### src/rtl/pattern_step_gen.sv
// pattern_step_gen: slow-clock and step-enable generator for the
// segment-chase pattern FSM. Two debounced push buttons adjust the speed
// level, a synchronised slide switch pauses the animation.
// Optional build macro: SPEED_WRAP_EN (LEVEL wraps at both ends instead of
// saturating).
module pattern_step_gen #(
  parameter int HALF_BASE   = 2**23,
  parameter int NUM_LEVELS  = 4,
  parameter int RESET_LEVEL = 0,
  parameter int DEBOUNCE    = 1000000
) (
  input  logic       CLK,
  input  logic       RST,
  input  logic       BTN_UP,
  input  logic       BTN_DN,
  input  logic       PAUSE,
  output logic       SLOW_CLK,
  output logic       STEP,
  output logic [2:0] LEVEL
);

  localparam int CNT_W = (HALF_BASE > 1) ? $clog2(HALF_BASE) : 1;
  localparam int DB_W  = (DEBOUNCE > 1) ? $clog2(DEBOUNCE) : 1;

  localparam logic [2:0]      MAX_LVL = 3'(NUM_LEVELS - 1);
  localparam logic [2:0]      RST_LVL = 3'(RESET_LEVEL);
  localparam logic [DB_W-1:0] DB_LAST = DB_W'(DEBOUNCE - 1);

  // Index 0 = UP button, 1 = DOWN button, 2 = PAUSE switch.
  logic [2:0]       r_sync1;
  logic [2:0]       r_sync2;

  logic [DB_W-1:0]  r_db_cnt [2];
  logic [1:0]       r_db_state;
  logic [1:0]       r_press;

  logic [2:0]       r_level;
  logic [2:0]       w_level_nxt;

  logic [CNT_W-1:0] r_cnt;
  logic             r_slow;
  logic             r_step;
  logic [31:0]      w_half_m1;
  logic             w_wrap;
  logic             w_pause;

  // Two-flop synchronisers for the raw asynchronous inputs.
  always_ff @(posedge CLK) begin
    if (RST) begin
      r_sync1 <= '0;
      r_sync2 <= '0;
    end else begin
      r_sync1 <= {PAUSE, BTN_DN, BTN_UP};
      r_sync2 <= r_sync1;
    end
  end

  // Per-button debouncer; a press event is a one-cycle pulse registered in
  // the same cycle the stable state goes 0->1.
  always_ff @(posedge CLK) begin
    if (RST) begin
      for (int i = 0; i < 2; i++) begin
        r_db_cnt[i] <= '0;
      end
      r_db_state <= '0;
      r_press    <= '0;
    end else begin
      for (int i = 0; i < 2; i++) begin
        r_press[i] <= 1'b0;
        if (r_sync2[i] == r_db_state[i]) begin
          r_db_cnt[i] <= '0;
        end else if (r_db_cnt[i] == DB_LAST) begin
          r_db_state[i] <= r_sync2[i];
          r_db_cnt[i]   <= '0;
          r_press[i]    <= r_sync2[i];
        end else begin
          r_db_cnt[i] <= r_db_cnt[i] + DB_W'(1);
        end
      end
    end
  end

  // Next speed level from the press events; simultaneous up and down cancel.
  always_comb begin
    w_level_nxt = r_level;
    case (r_press)
      2'b01: begin
`ifdef SPEED_WRAP_EN
        w_level_nxt = (r_level == MAX_LVL) ? 3'd0 : r_level + 3'd1;
`else
        if (r_level != MAX_LVL) w_level_nxt = r_level + 3'd1;
`endif
      end
      2'b10: begin
`ifdef SPEED_WRAP_EN
        w_level_nxt = (r_level == 3'd0) ? MAX_LVL : r_level - 3'd1;
`else
        if (r_level != 3'd0) w_level_nxt = r_level - 3'd1;
`endif
      end
      default: w_level_nxt = r_level;
    endcase
  end

  // Speed level register; updates even while paused.
  always_ff @(posedge CLK) begin
    if (RST) begin
      r_level <= RST_LVL;
    end else begin
      r_level <= w_level_nxt;
    end
  end

  // Terminal count uses >= so a speed increase mid-period ends the current
  // half-period on the next cycle instead of running to counter wrap.
  assign w_pause   = r_sync2[2];
  assign w_half_m1 = (32'(HALF_BASE) >> r_level) - 32'd1;
  assign w_wrap    = (32'(r_cnt) >= w_half_m1);

  // Prescaler: toggles SLOW_CLK each half-period, STEP marks the rising edge.
  always_ff @(posedge CLK) begin
    if (RST) begin
      r_cnt  <= '0;
      r_slow <= 1'b0;
      r_step <= 1'b0;
    end else begin
      r_step <= 1'b0;
      if (!w_pause) begin
        if (w_wrap) begin
          r_cnt  <= '0;
          r_slow <= ~r_slow;
          r_step <= ~r_slow;
        end else begin
          r_cnt <= r_cnt + CNT_W'(1);
        end
      end
    end
  end

  assign SLOW_CLK = r_slow;
  assign STEP     = r_step;
  assign LEVEL    = r_level;

endmodule

### config.mk
export PLATFORM = asap7
export DESIGN_NAME = pattern_step_gen
export DESIGN_NICKNAME = d
export VERILOG_FILES = /design/src/rtl/pattern_step_gen.sv
export SDC_FILE = /design/constraint.sdc
export NUM_CORES = 1
export LEC_CHECK = 0
export BUFFER_PORTS_ARGS = -buffer_cell BUFx2_ASAP7_75t_R
export CAP_MARGIN = 20
export CORE_AREA = 1 1 17 9.3
export CORNER = WC
export CTS_BUF_LIST = BUFx4_ASAP7_75t_R
export DETAILED_ROUTE_END_ITERATION = 8
export DIE_AREA = 0 0 18 10.3
export GPL_ROUTABILITY_DRIVEN = 0
export GPL_TIMING_DRIVEN = 0
export PLACE_DENSITY = 0.55
export REMOVE_ABC_BUFFERS = 1
export SYNTH_ARGS = -nofsm -noshare
export SYNTH_HDL_FRONTEND = slang
export SYNTH_SLANG_ARGS = --single-unit
export TNS_END_PERCENT = 100
### constraint.sdc
# times in ps, capacitances in fF
create_clock -name CLK -period 580 [get_ports CLK]
set_input_delay 29 -clock CLK [delete_from_list [all_inputs] [get_ports CLK]]
set_output_delay 29 -clock CLK [all_outputs]
set_load 2 [all_outputs]
### asap7_excerpts/config.mk
# Some lines of asap7/config.mk
# The design's config.mk overrides what is set with ?=.
export DONT_USE_CELLS          = *x1p*_ASAP7* *xp*_ASAP7*
export DONT_USE_CELLS          += SDF* ICG*
export IO_PLACER_H             ?= M4
export IO_PLACER_V             ?= M5
export MIN_ROUTING_LAYER       ?= M2
export MIN_CLK_ROUTING_LAYER   ?= M4
export MAX_ROUTING_LAYER       ?= M7
### asap7_excerpts/tech.lef
# Some lines of asap7/lef/asap7_tech_1x_201209.lef
LAYER M1
  TYPE ROUTING ;
  DIRECTION VERTICAL ;
  PITCH 0.036 ;
  WIDTH 0.018 ;
END M1
LAYER M2
  TYPE ROUTING ;
  DIRECTION HORIZONTAL ;
  WIDTH 0.018 ;
  PITCH 0.045 0.036 ;
END M2
LAYER M3
  TYPE ROUTING ;
  DIRECTION VERTICAL ;
  PITCH 0.036 ;
  WIDTH 0.018 ;
END M3
LAYER M4
  TYPE ROUTING ;
  DIRECTION HORIZONTAL ;
  PITCH 0.048 ;
  WIDTH 0.024 ;
END M4
LAYER M5
  TYPE ROUTING ;
  DIRECTION VERTICAL ;
  PITCH 0.048 ;
  WIDTH 0.024 ;
END M5
LAYER M6
  TYPE ROUTING ;
  DIRECTION HORIZONTAL ;
  PITCH 0.064 ;
  WIDTH 0.032 ;
END M6
LAYER M7
  TYPE ROUTING ;
  DIRECTION VERTICAL ;
  PITCH 0.064 ;
  WIDTH 0.032 ;
  TYPE ROUTING ;
  DIRECTION VERTICAL ;
END M7
# Some lines of asap7/lef/asap7sc7p5t_28_R_1x_220121a.lef
SITE asap7sc7p5t
  CLASS CORE ;
  SIZE 0.054 BY 0.270 ;
END asap7sc7p5t
### asap7_excerpts/setRC.tcl
# Some lines of asap7/setRC.tcl
# kohm/um and fF/um, for estimates until the routed wires are extracted.
set_layer_rc -layer M2 -resistance 4.62311E-02 -capacitance 1.84542E-01
set_layer_rc -layer M3 -resistance 3.63251E-02 -capacitance 1.53955E-01
set_layer_rc -layer M4 -resistance 2.03083E-02 -capacitance 1.89434E-01
set_layer_rc -layer M5 -resistance 1.93005E-02 -capacitance 1.71593E-01
set_layer_rc -layer M6 -resistance 1.18619E-02 -capacitance 1.76146E-01
set_layer_rc -layer M7 -resistance 1.25311E-02 -capacitance 1.47030E-01
set_wire_rc -signal -resistance 3.23151E-02 -capacitance 1.73323E-01
set_wire_rc -clock -resistance 5.13971E-02 -capacitance 1.44549E-01
### asap7_excerpts/cells.lib
/* An excerpt, not the whole library; the values are those that the flow read. Cells: for some kinds
   of gate, the type with the most total area after synthesis (run 1). Some cells of the worst setup
   path after layout (run 1) are included. Delay tables are given for some arcs of that path, cut to
   the rows and columns near its slews and loads. The other tables are samples, cut to their first
   index points. Units and nominal conditions, the same in each file, are given once. Other cells,
   attributes and tables are omitted. */
/* asap7/lib/NLDM/asap7sc7p5t_SEQ_RVT_SS_nldm_220123.lib */
library (asap7sc7p5t_SEQ_RVT_SS_nldm_220123) {
  delay_model : table_lookup;
  capacitive_load_unit (1,ff);
  leakage_power_unit : "1pW";
  time_unit : "1ps";
  voltage_unit : "1V";
  nom_temperature : 100;
  nom_voltage : 0.63;
  operating_conditions (PVT_0P63V_100C) {
    process : 1;
    temperature : 100;
    voltage : 0.63;
  }
  lu_table_template (delay_template_7x7) {
    variable_1 : input_net_transition;
    variable_2 : total_output_net_capacitance;
  }
  power_lut_template (passive_power_template_7x1) {
    variable_1 : input_transition_time;
  }
  cell (DFFHQNx1_ASAP7_75t_R) {
    area : 0.2916;
    leakage_power () {
      value : 3148.24;
    }
    pin (QN) {
      direction : output;
      function : "IQN";
      timing () {
        related_pin : "CLK";
        timing_sense : non_unate;
        timing_type : rising_edge;
        cell_fall (delay_template_7x7) {
          index_1 ("10, 20, 40");
          index_2 ("1.44, 2.88, 5.76");
          values ( \
            "79.0601, 92.1511, 111.196", \
            "82.6789, 95.7604, 114.813", \
            "89.5065, 102.591, 121.647" \
          );
        }
      }
    }
    pin (CLK) {
      direction : input;
      capacitance : 0.446638;
      internal_power () {
        when : "(!D * !QN)";
        fall_power (passive_power_template_7x1) {
          index_1 ("5, 10, 20");
          values ( \
            "0.451302, 0.449199, 0.445102" \
          );
        }
      }
    }
    pin (D) {
      direction : input;
      capacitance : 0.524726;
    }
    ff (IQN,IQNN) {
      clocked_on : "CLK";
      next_state : "!D";
    }
  }
}
/* asap7/lib/NLDM/asap7sc7p5t_SIMPLE_RVT_SS_nldm_211120.lib.gz */
library (asap7sc7p5t_SIMPLE_RVT_SS_nldm_211120) {
  lu_table_template (delay_template_7x7_x1) {
    variable_1 : input_net_transition;
    variable_2 : total_output_net_capacitance;
  }
  power_lut_template (power_template_7x7_x1) {
    variable_1 : input_transition_time;
    variable_2 : total_output_net_capacitance;
  }
  cell (AND3x1_ASAP7_75t_R) {
    area : 0.08748;
    leakage_power () {
      value : 1507.8;
    }
    pin (Y) {
      direction : output;
      function : "(A * B * C)";
      internal_power () {
        related_pin : "C";
        rise_power (power_template_7x7_x1) {
          index_1 ("5, 10");
          index_2 ("0.72, 1.44");
          values ( \
            "0.080771, 0.0837725", \
            "0.0788434, 0.0817782" \
          );
        }
      }
    }
    pin (A) {
      direction : input;
      capacitance : 0.548668;
    }
    pin (B) {
      direction : input;
      capacitance : 0.511133;
    }
    pin (C) {
      direction : input;
      capacitance : 0.510343;
    }
  }
  cell (AND3x4_ASAP7_75t_R) {
    area : 0.20412;
    pin (Y) {
      direction : output;
      function : "(A * B * C)";
      timing () {
        related_pin : "C";
        timing_sense : positive_unate;
        timing_type : combinational;
        cell_fall (delay_template_7x7_x1) {
          index_1 ("40, 80");
          index_2 ("11.52, 23.04, 46.08");
          values ( \
            "67.981, 83.2227, 111.91", \
            "82.0741, 97.2806, 126.02" \
          );
        }
      }
    }
    pin (A) {
      direction : input;
      capacitance : 0.929651;
    }
    pin (B) {
      direction : input;
      capacitance : 0.88764;
    }
    pin (C) {
      direction : input;
      capacitance : 0.919501;
    }
  }
  cell (NAND2x1_ASAP7_75t_R) {
    area : 0.08748;
    leakage_power () {
      value : 1019.9;
    }
    pin (Y) {
      direction : output;
      function : "(!A) + (!B)";
    }
    pin (A) {
      direction : input;
      capacitance : 0.924899;
    }
    pin (B) {
      direction : input;
      capacitance : 0.924444;
    }
  }
  cell (OR3x1_ASAP7_75t_R) {
    area : 0.08748;
    pin (Y) {
      direction : output;
      function : "(A) + (B) + (C)";
      timing () {
        related_pin : "C";
        timing_sense : positive_unate;
        timing_type : combinational;
        cell_fall (delay_template_7x7_x1) {
          index_1 ("20, 40, 80");
          index_2 ("2.88, 5.76");
          values ( \
            "60.8392, 76.32", \
            "64.4735, 79.9924", \
            "70.8082, 86.4769" \
          );
        }
      }
    }
    pin (A) {
      direction : input;
      capacitance : 0.549179;
    }
    pin (B) {
      direction : input;
      capacitance : 0.510903;
    }
    pin (C) {
      direction : input;
      capacitance : 0.511424;
    }
  }
  cell (OR4x1_ASAP7_75t_R) {
    area : 0.10206;
    pin (Y) {
      direction : output;
      function : "(A) + (B) + (C) + (D)";
      timing () {
        related_pin : "B";
        timing_sense : positive_unate;
        timing_type : combinational;
        cell_fall (delay_template_7x7_x1) {
          index_1 ("20, 40, 80");
          index_2 ("2.88, 5.76");
          values ( \
            "72.6589, 89.3761", \
            "76.6712, 93.4106", \
            "84.7357, 101.497" \
          );
        }
      }
      timing () {
        related_pin : "D";
        timing_sense : positive_unate;
        timing_type : combinational;
        cell_fall (delay_template_7x7_x1) {
          index_1 ("20, 40, 80");
          index_2 ("2.88, 5.76");
          values ( \
            "76.118, 92.8381", \
            "79.3043, 96.0238", \
            "84.9038, 101.72" \
          );
        }
      }
    }
    pin (A) {
      direction : input;
      capacitance : 0.553988;
    }
    pin (B) {
      direction : input;
      capacitance : 0.50988;
    }
    pin (C) {
      direction : input;
      capacitance : 0.505853;
    }
    pin (D) {
      direction : input;
      capacitance : 0.524946;
    }
  }
}
== Cells and area after synthesis (run 1), for the excerpt's cell types ==
Cells by type
  DFFHQNx1: count 78, area 22.745 um2
  AND3x1: count 48, area 4.199 um2
  NAND2x1: count 37, area 3.237 um2
  OR3x1: count 26, area 2.274 um2
  OR4x1: count 17, area 1.735 um2
  types not in the excerpt (21): count 167, area 16.315 um2
  total: count 373, area 50.505 um2

== Slew, load and delay along the final worst setup path (run 1) ==
Extracted parasitics: loads include the wires, and delays are computed at the effective capacitance, not at the whole load.
Start of the path
  kind: register to register
  launch clock arrival: 91.6 ps
Arc by arc
  DFFHQNx1: arc CLK to QN, transitions rise to fall, input wire delay 0.0 ps, slew at the input 34.8 ps, load capacitance 2.87 fF, arc delay 100.6 ps, output arrival 192.1 ps
  OR4x1: arc B to Y, transitions fall to fall, input wire delay 0.2 ps, slew at the input 55.0 ps, load capacitance 3.49 fF, arc delay 82.9 ps, output arrival 275.3 ps
  OR4x1: arc D to Y, transitions fall to fall, input wire delay 0.8 ps, slew at the input 52.3 ps, load capacitance 3.78 fF, arc delay 85.9 ps, output arrival 362.0 ps
  OR3x1: arc C to Y, transitions fall to fall, input wire delay 0.7 ps, slew at the input 55.6 ps, load capacitance 3.14 fF, arc delay 68.2 ps, output arrival 430.9 ps
  OR5x1: arc E to Y, transitions fall to fall, input wire delay 0.3 ps, slew at the input 45.1 ps, load capacitance 3.12 fF, arc delay 96.9 ps, output arrival 528.0 ps
  AND3x4: arc C to Y, transitions fall to fall, input wire delay 0.6 ps, slew at the input 52.6 ps, load capacitance 15.10 fF, arc delay 75.9 ps, output arrival 604.6 ps
  AND2x2: arc A to Y, transitions fall to fall, input wire delay 2.5 ps, slew at the input 52.8 ps, load capacitance 0.59 fF, arc delay 43.4 ps, output arrival 650.4 ps
End of the path
  arrival time: 650.4 ps
  data required time: 669.8 ps
  path slack: 19.3 ps

==> results.py, run 1 <==
metrics = {
    "outcome": {
        "status": "completed",
    },
    "critical_path": {
        "crit_chain": "OR4x1 -> OR4x1 -> OR3x1 -> OR5x1 -> AND3x4 -> AND2x2",
        "max_stage_delay_ps": 101,
        "end_kind": "register",
        "crit_family": "simple AND/OR/NAND/NOR gates",
        "crit_path_frequent_cell": "OR4x1",
        "cp_max_fo": 23,
        "startpoint_type": "register",
        "crit_arrival_ps": 650,
        "critPathRequiredTime_ps": 670,
        "cp.buffers_inverters": 0,
        "path_class": "register to register",
        "slowest_stage": "DFFHQNx1",
    },
    "timing": {
        "setup_slack_ps": 19.32,
        "rsz0062_at_grt": "no",
        "setup_viol": 0,
        "relSlewSlack_pct": 34.16,
        "worstMarginPinSlew_ps": 210.7,
        "slew_violations": 0,
        "hold_violations": 0,
        "fmax_ghz": 1.784,
        "clock_skew_ps": 7.118,
        "setup_tns_ps": 0,
        "period_share_pct": 96.67,
        "period_needed_ps": 560.7,
    },
    "drt": {
        "dr_wl_m3_um": 284,
        "wl_per_cell_um": 1.664,
        "wl_m2_um": 412,
        "dr.pass1.iters": 3,
        "wl_m4_um": 41,
        "vias_per_cell": 6.826,
        "post-route-drc-count": 0,
        "drt_wl_total_um": 754,
        "num_vias": 3092,
        "drt-initial-drc-count": 73,
        "ant_nets": 0,
    },
    "global_route": {
        "grt_pass1_vias": 2786,
        "grt.total_usage_pct": 5.275,
        "overflow": 0,
        "grt_pass1_wl_mm": 1.284,
        "grt_max_degree": 24,
    },
    "power_and_ir_drop": {
        "finalPower_mw": 0.2047,
        "p_clk_share_pct": 33.8,
        "irDropWorstVdd_mv": 1.085,
        "combPwrFrac_pct": 3.9,
        "p_leak_nw": 682.5,
        "switching_share_pct": 23.11,
        "p_switching_mw": 0.04731,
        "power.density_nw_per_um2": 3793,
        "pwr-share-seq_pct": 62.3,
        "internal_power_mw": 0.1567,
    },
    "clock_tree": {
        "cts_tree": "built",
        "clock_sinks": 78,
        "cts-root-buf": "BUFx4",
        "path_clk_slew_ps": 36,
        "clk_latency_ps": 94,
        "clock_path_buffers": 2,
        "numCtsBuffers": 9,
        "htreeDepth": 3,
    },
    "placed_design": {
        "pre_cts_ws_ps": 14.78,
        "dp_hpwl_um": 515.7,
        "io_buffers": 9,
        "dp.cells": 427,
    },
    "cells_and_area": {
        "drive_gt1_share_pct": 29.26,
        "finalNonFillerCells": 453,
        "final_cell_mix": "78 x DFFHQNx1, 48 x AND3x1, 37 x NAND2x1, 27 x AND2x2, 26 x OR3x1",
        "final_common_cell": "DFFHQNx1",
        "utilization_pct": 41.82,
        "fill_cells": 623,
        "diodes": 0,
        "fin_nets": 393,
        "area_growth_pct": 6.842,
    },
    "synth": {
        "mappedNetlistArea_um2": 50.51,
        "ys_ff_latch": 78,
        "syn_inst": 373,
        "ys_seq_area_share_pct": 45.03,
        "yosys_warnings": 1,
        "synth_area_per_cell_um2": 0.1354,
        "synth_flop_cell": "DFFHQNx1",
        "async_flop_share_pct": 0,
        "yosysUniqueCellTypes": 26,
    },
    "floorplanning": {
        "die_x_um": 18,
        "die_area_um2": 185.4,
        "die_h_um": 10.30,
        "ios": 10,
        "start_util_pct": 39.14,
        "core_um2": 129.0,
        "rows": 30,
    },
    "run": {
        "maxCapViolations": 0,
    },
    "min_path": {
        "hold_class": "primary input to register",
    },
}
## path summary, 6_finish.rpt
| kind | start | end | slack [ps] | cells after the start |
|---|---|---|---|---|
| worst max-delay path | r_cnt[7] | r_cnt[15] | 19 | 6 |
| worst min-delay path | PAUSE | r_sync1[2] | 14 | 4 |
| worst max register to register | r_cnt[7] | r_cnt[15] | 19 | 6 |
| worst min register to register | r_sync1[1] | r_sync2[1] | 65 | 1 |
## worst register-to-register path, delay by kind of cell, from the launching register on
kind          cells  stage delay, ps
simple gates      6             458
flops             1             101
## cells in the mapped netlist (2+ instances only)
master	instances	area [µm²]
XNOR2x2	3	0.4811
OR5x1	8	0.9331
AO21x1	6	0.5249
AND5x1	2	0.2333
XOR2x2	18	2.887
AND3x1	48	4.199
INVx1	23	1.006
NOR2x1	10	0.8748
OR4x1	17	1.735
OAI21x1	13	1.516
OR2x2	20	1.750
OA21x2	6	0.6124
OR3x1	26	2.274
BUFx2	13	0.9477
OA211x2	4	0.4666
AND2x2	27	2.362
NAND2x1	37	3.237
DFFHQNx1	78	22.74
NAND3x1	2	0.3208
AND4x1	6	0.6124
## power by group through the flow
stage,combinational [mW],clock (mW),sequential (mW)
after floorplan,0.00559,0,0.133
after global placement,0.00702,0,0.133
after detailed placement,0.00701,0,0.133
after CTS,0.00789,0.0714,0.128
after global routing,0.00832,0.0751,0.127
final,0.00788,0.0692,0.128
## state kept, by name (all words and copies together) (netlist names)
signal and count:
r_cnt 23, SLOW_CLK 1, r_press 2, r_sync1 3
STEP 1, r_sync2 3, LEVEL 3, r_db_state 2
r_db_cnt 40
## repair_timing
action | CTS | global route
gates resized for setup | 0 | 1
hold buffers | 9 | 0
endpoints found under the setup margin | 0 | 12
hold endpoints to repair | 9 | 0
setup buffers | 0 | 1
## cell families after synthesis
kind of cell / after synthesis / synth area share (%)
XOR/XNOR: 21 / 6.669
buffers and inverters: 38 / 4.330
AO/OA/AOI/OAI: 31 / 6.755
flip-flops: 78 / 45.03
AND/OR/NAND/NOR: 205 / 37.21
## area by class of cell
| class | instances | area, µm² | area share, % |
|---|---|---|---|
| Multi-Input combinational cell | 257 | 25.68 | 47.58 |
| Sequential cell | 78 | 22.74 | 42.15 |
| Tap cell | 60 | 1.750 | 3.242 |
| Timing Repair Buffer | 19 | 1.385 | 2.567 |
| Clock buffer | 10 | 1.021 | 1.891 |
| Inverter | 23 | 1.006 | 1.864 |
| Clock inverter | 6 | 0.3791 | 0.7025 |
## routing by layer
layer / GRT usage, % / part of all wire [%] / vias up
M1: - / - / 1306
M3: 7.491 / 38 / 94
M6: 0 / 0 / 0
M4: 2.408 / 5.4 / 19
M2: 14.74 / 55 / 1673
M7: 0 / 0 / -
M5: 1.627 / 2.1 / 0
## through the flow
step	area [µm²]	hold WS, ps
after floorplan	49.32	21.76
after global placement	51.73	65.66
after detailed placement	51.73	65.74
after CTS	53.79	10.91
after global routing	53.96	7.585
final	53.96	14.27
Power figures use the tool's default switching activity.
==> run 2, diff against run 1 <==
CELL_PAD_IN_SITES_DETAIL_PLACEMENT = 2   (was unset)
CELL_PAD_IN_SITES_GLOBAL_PLACEMENT = 2   (was unset)
PLACE_DENSITY = 0.74   (was 0.55)
==> run 2 against run 1 <==
  * Final cell count is 0.22% higher
  * Non-clock buffer count is 1 higher
  * Worst setup slack worse by 4.6 ps
==> results.py, run 2 (same netlist as run 1, synthesis figures left out) <==
metrics = {
    "outcome": {
        "status": "completed",
    },
    "critical_path": {
        "r2r-start": "r_cnt[8]",
        "startpoint_type": "register",
        "cp.buffers_inverters": 0,
        "max_stage_delay_ps": 99,
        "slowest_stage": "DFFHQNx1",
        "path_class": "register to register",
        "cp_max_fo": 23,
        "crit_path_frequent_cell": "OR4x1",
        "r2r_setup_slack_ps": 15,
        "r2r_cells": 6,
        "crit_chain": "OR4x1 -> OR4x1 -> OR3x1 -> OR5x1 -> AND3x4 -> AND2x2",
        "crit_family": "simple AND/OR/NAND/NOR gates",
        "critPathRequiredTime_ps": 671,
        "end_kind": "register",
        "crit_arrival_ps": 656,
        "timing.rr.end": "r_cnt[20]",
    },
    "cells_and_area": {
        "area_growth_pct": 7.131,
        "fill_cells": 782,
        "drive_gt1_share_pct": 29.44,
        "diodes": 0,
        "largest_reg_flops": 40,
        "reg.largest.list": "r_db_cnt: 40 flops, r_cnt: 23 flops",
        "largest_register": "r_db_cnt",
        "fin_nets": 394,
        "final_common_cell": "DFFHQNx1",
        "final_cell_mix": "78 x DFFHQNx1, 48 x AND3x1, 37 x NAND2x1, 27 x AND2x2, 26 x OR3x1",
    },
    "clock_tree": {
        "cts-root-buf": "BUFx4",
        "numCtsBuffers": 9,
        "clk_latency_ps": 93,
        "clock_sinks": 78,
        "cts_tree": "built",
        "htreeDepth": 3,
        "path_clk_slew_ps": 38,
        "clock_path_buffers": 2,
    },
    "min_path": {
        "whs_endpoint": "r_sync1[0]",
        "hold_path_startpoint": "BTN_UP",
        "hold_class": "primary input to register",
        "hold_depth": 4,
    },
    "drt": {
        "dr.pass1.iters": 3,
        "drt-initial-drc-count": 70,
        "ant_nets": 0,
        "drt_wl_total_um": 867,
        "post-route-drc-count": 0,
        "wl_per_cell_um": 1.910,
        "num_vias": 3120,
        "vias_per_cell": 6.872,
    },
    "floorplanning": {
        "core_um2": 129.0,
        "rows": 30,
        "start_util_pct": 39.14,
        "die_x_um": 18,
        "ios": 10,
        "die_h_um": 10.30,
        "die_area_um2": 185.4,
    },
    "timing": {
        "setup_tns_ps": 0,
        "slew_violations": 0,
        "hold_violations": 0,
        "setup_viol": 0,
        "fmax_ghz": 1.769,
        "rsz0062_at_grt": "no",
        "worstMarginPinSlew_ps": 212.8,
        "clock_skew_ps": 6.356,
        "period_share_pct": 97.45,
        "relSlewSlack_pct": 33.50,
        "period_needed_ps": 565.2,
    },
    "global_route": {
        "grt-busiest-layer": "M2",
        "grt_pass1_vias": 3056,
        "grtUsagem3_pct": 9.793,
        "grt.total_usage_pct": 5.980,
        "grt_max_degree": 24,
        "overflow": 0,
        "m4_usage_pct": 2.134,
        "grt_use_m2_pct": 15.71,
        "grt_pass1_wl_mm": 1.444,
    },
    "placed_design": {
        "dp_hpwl_um": 625.7,
        "io_buffers": 9,
    },
    "power_and_ir_drop": {
        "finalPower_mw": 0.2069,
        "power.density_nw_per_um2": 3825,
        "p_leak_nw": 685.8,
        "irDropWorstVdd_mv": 1.115,
    },
    "run": {
        "maxCapViolations": 0,
    },
}
run 2: final cells by class:
| type | count | area [µm²] | share of cell area, % |
|---|---|---|---|
| clock buffers | 10 | 1.021 | 1.886 |
| clock inverters | 6 | 0.4520 | 0.8354 |
| inverters | 23 | 1.006 | 1.859 |
| multi-input cells | 257 | 25.68 | 47.45 |
| flip-flops and latches | 78 | 22.74 | 42.04 |
| well taps | 60 | 1.750 | 3.234 |
| repair buffers | 20 | 1.458 | 2.695 |
run 2: worst max-delay path by stage:
stage / endpoint / slack (ps) / cells past startpoint / from
finish: r_cnt[20] / 15 / 6 / r_cnt[8]
global route: r_cnt[18] / 1 / 6 / r_cnt[8]
CTS: r_cnt[20] / 1 / 6 / r_cnt[7]
detailed placement: r_cnt[20] / 11 / 6 / r_cnt[7]
global placement: r_cnt[7] / 13 / 6 / r_cnt[7]
floorplan: r_cnt[22] / 61 / 6 / r_cnt[7]
run 2: stage by stage:
stage                     hold WS (ps)  utilization [%]  setup slack, ps  cells  cell area, µm²
after floorplan                  21.76                -            60.69    358           49.32
after global placement           65.40            40.09            12.72    427           51.73
after detailed placement         65.52            40.09            10.63    427           51.73
after CTS                        9.804            41.74            1.414    452           53.86
after global routing             6.023            41.93            1.041    454           54.11
final                            13.01            41.93            14.77    454           54.11
run 2: power breakdown:
| part | switching, mW | leakage [nW] | internal (mW) |
|---|---|---|---|
| Sequential | 0.00141 | 198 | 0.126 |
| Combinational | 0.00348 | 465 | 0.00391 |
| Clock | 0.0439 | 23.2 | 0.0276 |
run 2: metal layers:
layer	part of all wire, %	wire length [µm]
M6	0	0
M4	3.3	29
M7	0	0
M2	52	452
M3	42	366
M5	2.2	19
run 2: repair_timing:
| item | in CTS | in global routing |
|---|---|---|
| setup buffers | 0 | 2 |
| resized for setup | 0 | 1 |
| hold endpoints to repair | 9 | 0 |
| hold buffers | 9 | 0 |
| setup endpoints to repair | 0 | 14 |
run 2: worst register-to-register path: stages, from the launching register on:
cell      delay [ps]
DFFHQNx1          99
OR4x1             85
OR4x1             86
OR3x1             69
OR5x1             98
AND3x4            78
AND2x2            47
==> run 3, diff against run 2 <==
PLACE_DENSITY = unset   (was 0.74)
PLACE_DENSITY_LB_ADDON = 0.1   (was unset)
REMOVE_ABC_BUFFERS = unset   (was 1)
==> run 3 against run 2 <==
  * Global-route usage fell by 0.096 points
  * Final area rose by 2.3%
  * Clock power rose by 5.0%
  * Power rose by 2.2%
  * Register-to-register slack improved by 3 ps
  * Critical path depth rose by 1
  * Sequential share of layout area fell by 0.93 points
  * Routed wire length fell by 0.92%
  * Sequential power barely moved
  * Combinational power rose by 19%
  * Highest routed layer unchanged
  * Die area did not move
  * Hold slack got worse by 8.4 ps
==> results.py, run 3 (same netlist as run 1, synthesis figures left out) <==
metrics = {
    "outcome": {
        "status": "completed",
    },
    "timing": {
        "period_share_pct": 96.92,
        "setup_slack_ps": 17.84,
        "setup_tns_ps": 0,
        "worstMarginPinSlew_ps": 119.1,
        "setup_viol": 0,
        "relSlewSlack_pct": 62.79,
        "hold_violations": 0,
        "clock_skew_ps": 7.334,
        "hold_slack_ps": 4.620,
        "slew_violations": 0,
        "fmax_ghz": 1.779,
        "period_needed_ps": 562.2,
    },
    "cells_and_area": {
        "largest_reg_flops": 40,
        "fin_nets": 410,
        "area_growth_pct": 9.556,
        "reg.largest.list": "r_db_cnt: 40 flops, r_cnt: 23 flops",
        "drive_gt1_share_pct": 32.20,
        "final_cell_mix": "78 x DFFHQNx1, 48 x AND3x1, 37 x NAND2x1, 34 x BUFx2, 27 x AND2x2",
        "largest_register": "r_db_cnt",
        "diodes": 0,
        "final_common_cell": "DFFHQNx1",
        "fin_area_um2": 55.33,
    },
    "drt": {
        "vias_per_cell": 6.766,
        "drt_wl_total_um": 859,
        "dr.pass1.iters": 3,
        "num_vias": 3180,
        "drt-initial-drc-count": 82,
        "wl_per_cell_um": 1.828,
        "post-route-drc-count": 0,
        "ant_nets": 0,
    },
    "clock_tree": {
        "htreeDepth": 3,
        "cts-root-buf": "BUFx4",
        "clk_latency_ps": 94,
        "clock_sinks": 78,
        "numCtsBuffers": 9,
        "cts_tree": "built",
        "cts_resized": 0,
        "path_clk_slew_ps": 37,
        "clock_path_buffers": 2,
    },
    "critical_path": {
        "path_class": "register to register",
        "crit_family": "simple AND/OR/NAND/NOR gates",
        "crit_path_frequent_cell": "OR4x1",
        "critPathRequiredTime_ps": 668,
        "end_kind": "register",
        "crit_arrival_ps": 650,
        "cp_max_fo": 10,
        "slowest_stage": "DFFHQNx1",
        "max_stage_delay_ps": 98,
        "crit_chain": "OR4x1 -> OR4x1 -> OR3x1 -> OR5x1 -> AND3x2 -> BUFx3 -> AND2x2",
        "startpoint_type": "register",
        "cp.buffers_inverters": 1,
    },
    "global_route": {
        "overflow": 0,
        "grt_max_degree": 14,
        "grt.total_usage_pct": 5.884,
        "grt_pass1_vias": 3129,
        "grt_pass1_wl_mm": 1.439,
    },
    "placed_design": {
        "placed_area_um2": 52.84,
        "pre_cts_ws_ps": 15.85,
        "dp_hpwl_um": 625.4,
        "io_buffers": 8,
    },
    "power_and_ir_drop": {
        "irDropWorstVdd_mv": 1.421,
        "power.density_nw_per_um2": 3822,
        "finalPower_mw": 0.2115,
        "p_leak_nw": 714.1,
    },
    "run": {
        "maxCapViolations": 0,
    },
    "floorplanning": {
        "ios": 10,
        "start_util_pct": 39.14,
        "die_area_um2": 185.4,
        "core_um2": 129.0,
        "rows": 30,
        "die_x_um": 18,
        "die_h_um": 10.30,
    },
    "min_path": {
        "hold_class": "primary input to register",
    },
    "synth": {
        "synth_nets": 378,
    },
}
-- run 3: where the power goes --
part | internal, mW | switching (mW) | leakage (nW)
Sequential | 0.126 | 0.000932 | 198
Clock | 0.0301 | 0.0451 | 24.9
Combinational | 0.00462 | 0.00425 | 491
Total | 0.161 | 0.0502 | 714
-- run 3: area by class of cell --
cell class | count | area, µm²
repair buffers | 21 | 1.531
inverters | 23 | 1.006
well taps | 60 | 1.750
multi-input cells | 257 | 25.57
flip-flops and latches | 78 | 22.74
clock buffers | 11 | 1.123
clock inverters | 5 | 0.4228
fillers | 775 | 73.70
plain buffers | 15 | 1.181
-- run 3: final timing paths --
kind                                  from         end  slack, ps  depth (start not counted)
worst max-delay path              r_cnt[7]    r_cnt[9]         18                          7
worst min-delay path                   RST    LEVEL[2]          5                          4
worst max register to register    r_cnt[7]    r_cnt[9]         18                          7
worst min register to register  r_sync1[2]  r_sync2[2]         70                          1
-- run 3: worst reg2reg max path, stage by stage (launching register included) --
cell and delay [ps]:
DFFHQNx1 98, OR4x1 81, OR4x1 84, OR3x1 70
OR5x1 96, AND3x2 49, BUFx3 44, AND2x2 38
-- run 3: timing repair --
item,CTS,global route
setup buffers,0,5
setup endpoints to repair,0,4
endpoints found under the hold margin,9,0
hold buffers,8,0
-- run 3: through the flow --
stage | cells | utilization [%]
floorplan | 373 | -
finish | 470 | 42.88
global route | 470 | 42.88
CTS | 465 | 42.60
global placement | 441 | 40.95
detailed placement | 441 | 40.95
-- run 3: metal layers --
layer / global-route usage [%] / vias up / wire length, µm
M7: 0 / - / 0
M6: 0 / 0 / 0
M5: 1.209 / 0 / 13
M4: 2.197 / 15 / 39
M3: 10.20 / 67 / 372
M2: 15.27 / 1758 / 435
M1: - / 1340 / -
